===== src/rtl/led_status_array.sv =====
// Multi-channel LED status driver with per-channel OFF/ON/BLINK/BURST modes,
// a configuration write port and a global phase-sync input.
module led_status_array #(
    parameter int NUM_LEDS            = 8,
    parameter int CNT_W               = 32,
    parameter int DEFAULT_HALF_PERIOD = 100_000_000,
    parameter int ACTIVE_LOW          = 0
) (
    input  logic                                                clk,
    input  logic                                                rst,
    input  logic                                                cfg_wr,
    input  logic [((NUM_LEDS > 1) ? $clog2(NUM_LEDS) : 1)-1:0]  cfg_ch,
    input  logic [1:0]                                          cfg_mode,
    input  logic [CNT_W-1:0]                                    cfg_half_period,
    input  logic [3:0]                                          cfg_burst_n,
    input  logic                                                sync,
    output logic [NUM_LEDS-1:0]                                 led
);

    typedef enum logic [1:0] {
        MODE_OFF   = 2'd0,
        MODE_ON    = 2'd1,
        MODE_BLINK = 2'd2,
        MODE_BURST = 2'd3
    } mode_t;

    typedef enum logic [1:0] {
        B_ON  = 2'd0,
        B_OFF = 2'd1,
        B_GAP = 2'd2
    } burst_state_t;

    localparam logic AL_BIT = (ACTIVE_LOW != 0);

    mode_t                 mode_q [NUM_LEDS];
    mode_t                 mode_d [NUM_LEDS];
    logic [CNT_W-1:0]      hp_q   [NUM_LEDS];
    logic [CNT_W-1:0]      hp_d   [NUM_LEDS];
    logic [3:0]            bn_q   [NUM_LEDS];
    logic [3:0]            bn_d   [NUM_LEDS];
    logic [CNT_W-1:0]      cnt_q  [NUM_LEDS];
    logic [CNT_W-1:0]      cnt_d  [NUM_LEDS];
    burst_state_t          bst_q  [NUM_LEDS];
    burst_state_t          bst_d  [NUM_LEDS];
    logic [3:0]            fidx_q [NUM_LEDS];
    logic [3:0]            fidx_d [NUM_LEDS];
    logic [1:0]            gap_q  [NUM_LEDS];
    logic [1:0]            gap_d  [NUM_LEDS];
    logic [NUM_LEDS-1:0]   lit_q;
    logic [NUM_LEDS-1:0]   lit_d;
    logic [NUM_LEDS-1:0]   led_q;
    logic [NUM_LEDS-1:0]   led_d;

    // A half-period of 0 behaves as 1, so the channel ticks every cycle.
    function automatic logic is_tick(input logic [CNT_W-1:0] cnt, input logic [CNT_W-1:0] hp);
        logic [CNT_W-1:0] term_v;
        if (hp == {CNT_W{1'b0}}) begin
            term_v = {CNT_W{1'b0}};
        end else begin
            term_v = hp - CNT_W'(1);
        end
        return cnt == term_v;
    endfunction

    // A burst count of 0 behaves as a single flash per frame.
    function automatic logic is_last_flash(input logic [3:0] fidx, input logic [3:0] bn);
        logic [3:0] bn_eff_v;
        if (bn == 4'd0) begin
            bn_eff_v = 4'd1;
        end else begin
            bn_eff_v = bn;
        end
        return fidx == (bn_eff_v - 4'd1);
    endfunction

    // Per-channel next state: configuration load, phase restart and mode sequencing.
    always_comb begin
        mode_d = mode_q;
        hp_d   = hp_q;
        bn_d   = bn_q;
        cnt_d  = cnt_q;
        bst_d  = bst_q;
        fidx_d = fidx_q;
        gap_d  = gap_q;
        lit_d  = lit_q;
        for (int i = 0; i < NUM_LEDS; i++) begin
            if (cfg_wr && (int'(cfg_ch) == i)) begin
                mode_d[i] = mode_t'(cfg_mode);
                hp_d[i]   = cfg_half_period;
                bn_d[i]   = cfg_burst_n;
            end else begin
                mode_d[i] = mode_q[i];
            end
            // A restart uses the (possibly just written) mode to pick the start level.
            if ((cfg_wr && (int'(cfg_ch) == i)) || sync) begin
                cnt_d[i]  = {CNT_W{1'b0}};
                fidx_d[i] = 4'd0;
                gap_d[i]  = 2'd0;
                bst_d[i]  = B_ON;
                lit_d[i]  = (mode_d[i] != MODE_OFF);
            end else begin
                case (mode_q[i])
                    MODE_OFF: begin
                        cnt_d[i] = {CNT_W{1'b0}};
                        lit_d[i] = 1'b0;
                    end
                    MODE_ON: begin
                        cnt_d[i] = {CNT_W{1'b0}};
                        lit_d[i] = 1'b1;
                    end
                    MODE_BLINK: begin
                        if (is_tick(cnt_q[i], hp_q[i])) begin
                            cnt_d[i] = {CNT_W{1'b0}};
                            lit_d[i] = ~lit_q[i];
                        end else begin
                            cnt_d[i] = cnt_q[i] + CNT_W'(1);
                        end
                    end
                    MODE_BURST: begin
                        if (is_tick(cnt_q[i], hp_q[i])) begin
                            cnt_d[i] = {CNT_W{1'b0}};
                            case (bst_q[i])
                                B_ON: begin
                                    lit_d[i] = 1'b0;
                                    if (is_last_flash(fidx_q[i], bn_q[i])) begin
                                        bst_d[i] = B_GAP;
                                    end else begin
                                        bst_d[i] = B_OFF;
                                    end
                                end
                                B_OFF: begin
                                    fidx_d[i] = fidx_q[i] + 4'd1;
                                    bst_d[i]  = B_ON;
                                    lit_d[i]  = 1'b1;
                                end
                                B_GAP: begin
                                    if (gap_q[i] == 2'd3) begin
                                        gap_d[i]  = 2'd0;
                                        fidx_d[i] = 4'd0;
                                        bst_d[i]  = B_ON;
                                        lit_d[i]  = 1'b1;
                                    end else begin
                                        gap_d[i] = gap_q[i] + 2'd1;
                                        lit_d[i] = 1'b0;
                                    end
                                end
                                default: begin
                                    bst_d[i] = B_ON;
                                    lit_d[i] = 1'b1;
                                end
                            endcase
                        end else begin
                            cnt_d[i] = cnt_q[i] + CNT_W'(1);
                        end
                    end
                    default: begin
                        cnt_d[i] = {CNT_W{1'b0}};
                        lit_d[i] = 1'b0;
                    end
                endcase
            end
        end
        led_d = lit_d ^ {NUM_LEDS{AL_BIT}};
    end

    // State and output registers; reset wins over writes and sync.
    always_ff @(posedge clk) begin
        if (rst) begin
            for (int i = 0; i < NUM_LEDS; i++) begin
                mode_q[i] <= MODE_OFF;
                hp_q[i]   <= CNT_W'(DEFAULT_HALF_PERIOD);
                bn_q[i]   <= 4'd1;
                cnt_q[i]  <= {CNT_W{1'b0}};
                bst_q[i]  <= B_ON;
                fidx_q[i] <= 4'd0;
                gap_q[i]  <= 2'd0;
            end
            lit_q <= {NUM_LEDS{1'b0}};
            led_q <= {NUM_LEDS{AL_BIT}};
        end else begin
            mode_q <= mode_d;
            hp_q   <= hp_d;
            bn_q   <= bn_d;
            cnt_q  <= cnt_d;
            bst_q  <= bst_d;
            fidx_q <= fidx_d;
            gap_q  <= gap_d;
            lit_q  <= lit_d;
            led_q  <= led_d;
        end
    end

    assign led = led_q;

endmodule

===== config.mk =====
export PLATFORM = ihp-sg13g2
export DESIGN_NAME = led_status_array
export DESIGN_NICKNAME = d
export VERILOG_FILES = /design/src/rtl/led_status_array.sv
export SDC_FILE = /design/constraint.sdc
export NUM_CORES = 2
export LEC_CHECK = 0
export BUFFER_PORTS_ARGS = -buffer_cell sg13g2_buf_1
export CORE_MARGIN = 18
export CORE_UTILIZATION = 57
export DETAILED_ROUTE_END_ITERATION = 8
export PLACE_DENSITY = 0.8
export REMOVE_ABC_BUFFERS = 1
export SLEW_MARGIN = 40
export SYNTH_ARGS = -nofsm -noshare
export SYNTH_HDL_FRONTEND = slang
export SYNTH_SLANG_ARGS = --single-unit

===== constraint.sdc =====
create_clock -name clk -period 2.78 [get_ports clk]
set_clock_uncertainty 0.1 [all_clocks]
set_input_delay 0.556 -clock clk [delete_from_list [all_inputs] [get_ports clk]]
set_output_delay 0.556 -clock clk [all_outputs]
set_load 0.02 [all_outputs]

==> results.txt <==
run status - finished, violations left
failing checks - fanout limit
top cell type's share of synthesized area - 37.3%
fillcell total - 7617
placed insts - 6047
routed length per placed instance - 27.5 um
commonest cells after routing, fill and taps aside - 669 x nand2_1, 632 x dfrbpq_1, 632 x tiehi
post-route cell area - 86900 um^2
final setup fails - 0
DRC viols - 0
dpl hpwl - 128 mm
Starting Density - 57.6%
Final #Nets - 6217
Int Pwr - 17.6 mW
pins over their fanout limit - 1
Synth area leader - dfrbpq_1
n_taps - 0
via count - 39389
Final Util - 60.3%
GPL Wtd Cong - 0.548
Synth cell types - 37
CTS Sinks - 632
Non-Filler Instances - 6171
hold slack - 196 ps
Hold Vio Cnt, Final - 0
first-pass GRT wire length - 260 mm
share of layout cells above drive strength 1 - 3.78%
Net Sw Power - 3.50 mW
maximum root-to-sink buffer count - 3
post-route ant nets - 0
chip width - 418 um
Clock power frac - 37.2%
die extent in y - 418 um
syn avg cell area - 14.0 um^2
Post-Syn Area - 83000 um^2
Max Cap Violations - 0
multi-input logic area - 42200 um^2
total track usage - 12.4%
fin crit share - 95.0%
Clock transition at path regs - 20 ps
Ys Warns - 1
Critical-path top delay cell - nor3_1
Worst Path Arrival - 2760 ps
vias in the first global route - 37791
part of the power in registers - 58.4%
Critical Path RT - 2900 ps
critical path fanouts, max - 8
initial antenna violation count - 1
max-slew violation count - 0
CTS Buf Count - 96
Least-Margin Pin Slew - 649 ps
setup slack at placement - 114 ps
clock latency on the worst-skew pair - 340 ps
critical setup path kind - register to register
fmax - 379 MHz
grt total ovfl - 0
worst ir drop on vdd - 7400 uV
First-pass DRT Iterations - 5
Rows - 100
storage element area - 31000 um^2
DIE AREA - 174000 um^2
core area - 144000 um^2
I/O pin cnt - 53
cells after synthesis - 5921
cells along the critical path - nor3_1 -> nand2_2 -> buf_1 -> nor4_2 -> a21oi_1 -> or3_1 -> a221oi_1 -> and4_1 -> nand4_1 -> nand3_1 -> buf_4 -> buf_1 -> nor2_1
largest stage delay on the critical path - 270 ps
pwr dens - 243 nW/um^2
TNS Setup - 0 ps
vias per inst - 6.38
class of the worst hold path - register to register
Layout Area Growth over Synthesis - 4.73%
Max transition margin - 74.1%
CTS Root Buffer Type - buf_16
CP Launch Type - register
Setup crit end kind - register
Min Clock Period, post-route - 2640 ps
CTS tree - built
drt first-iter violations - 2768
CTS Hold Buffers Added - 0
final WL - 170 mm
dominant cells by area after synthesis - dfrbpq_1 37%, nand2_1 5.9%, buf_1 5.4%
placed inst area - 82200 um^2
final setup margin - 138 ps
sequential area share after synthesis - 37.3%
FF+latch count, synth - 632
Final Power - 21.1 mW
switching share of power - 16.6%
most common cell after layout, fill and taps aside - nand2_1
Comb power frac - 4.4%
maximum number of pins on one net before global-route repair - 17
crit-path most repeated cell - buf_1
CTS HTree Levels - 4
PortBufs - 52
ant diodes - 0
Leak - 3960 nW
-- cell families after synthesis --
| kind of cell | share of synthesized area, % |
|---|---|
| buffers and inverters | 11.9 |
| multiplexers | 3.35 |
| XOR/XNOR | 7.82 |
| AND/OR/NAND/NOR | 29.4 |
| AO/OA/AOI/OAI | 10.2 |
| flip-flops | 37.3 |
| other | 0.00875 |
-- synthesized netlist by cell type --
library cell / n
and2_1: 103
nor2_2: 5
buf_2: 174
nor2_1: 549
nor3_2: 18
nor4_1: 95
xor2_1: 139
or4_1: 54
o21ai_1: 271
buf_4: 105
nand4_1: 152
nor4_2: 51
buf_1: 616
nor3_1: 196
nand2b_1: 86
or2_1: 167
nand2_2: 2
inv_2: 1
a21o_1: 52
a21oi_1: 417
buf_16: 1
a22oi_1: 56
buf_8: 44
nor2b_1: 71
inv_1: 230
a221oi_1: 58
nand3b_1: 52
nand2_1: 671
a21oi_2: 6
nand3_1: 203
and4_1: 72
and3_1: 50
tiehi: 1
or3_1: 60
dfrbpq_1: 632
mux2_1: 153
xnor2_1: 308
-- power groups by stage --
stage          Clock (mW)  Sequential, mW  Combinational, mW
3_3_place_gp            0            12.4              0.885
3_5_place_dp            0            12.4              0.900
4_1_cts              7.88            12.3              0.906
2_1_floorplan           0            12.4              0.518
5_1_grt              8.21            12.3               1.03
6_report             7.84            12.3              0.934
-- worst max-delay path: cells and delay by family, from the launching register on --
family / cells / cell delay [ps]
and+or+nand+nor: 8 / 1380
buffers and inverters: 3 / 490
AOI/OAI and AO/OA: 2 / 290
DFF: 1 / 240
-- timing repair --
action	in CTS	in global routing
setup endpoints to repair	0	155
gates resized for setup	0	12
setup buffers	0	27
-- registers in the layout (all words and copies together) (netlist names) --
name	cells
mode_q	16
fidx_q	32
gap_q	16
hp_q	256
bn_q	32
bst_q	16
cnt_q	256
led	8
-- metal layers --
metal,up-vias,routed length [um],global-route usage (%),part of all wire (%)
Metal1,19859,-,-,-
Metal2,17814,81100,29.4,48
Metal3,1677,75900,20.3,45
Metal4,39,12300,0.777,7.3
Metal5,-,423,0,0.25
-- path summary, 6_finish.rpt --
path,startpoint,end,slack [ps],cells past startpoint
worst min-delay path,hp_q[31]$_SDFFE_PP0P_,hp_q[31]$_SDFFE_PP0P_,200,2
worst max-delay path,hp_q[164]$_SDFFE_PP0P_,cnt_q[178]$_SDFF_PP0_,140,13
worst max register to register,hp_q[164]$_SDFFE_PP0P_,cnt_q[178]$_SDFF_PP0_,140,13
worst min register to register,hp_q[31]$_SDFFE_PP0P_,hp_q[31]$_SDFFE_PP0P_,200,2
-- area by class of cell --
cell class                      instances  area share [%]
Timing Repair Buffer                  462            4.09
Sequential cell                       632            35.6
Tie cell                              632            5.28
Inverter                              231            1.45
Clock buffer                           97            5.06
Multi-Input combinational cell       4117            48.5
Power figures use the tool's default switching activity.
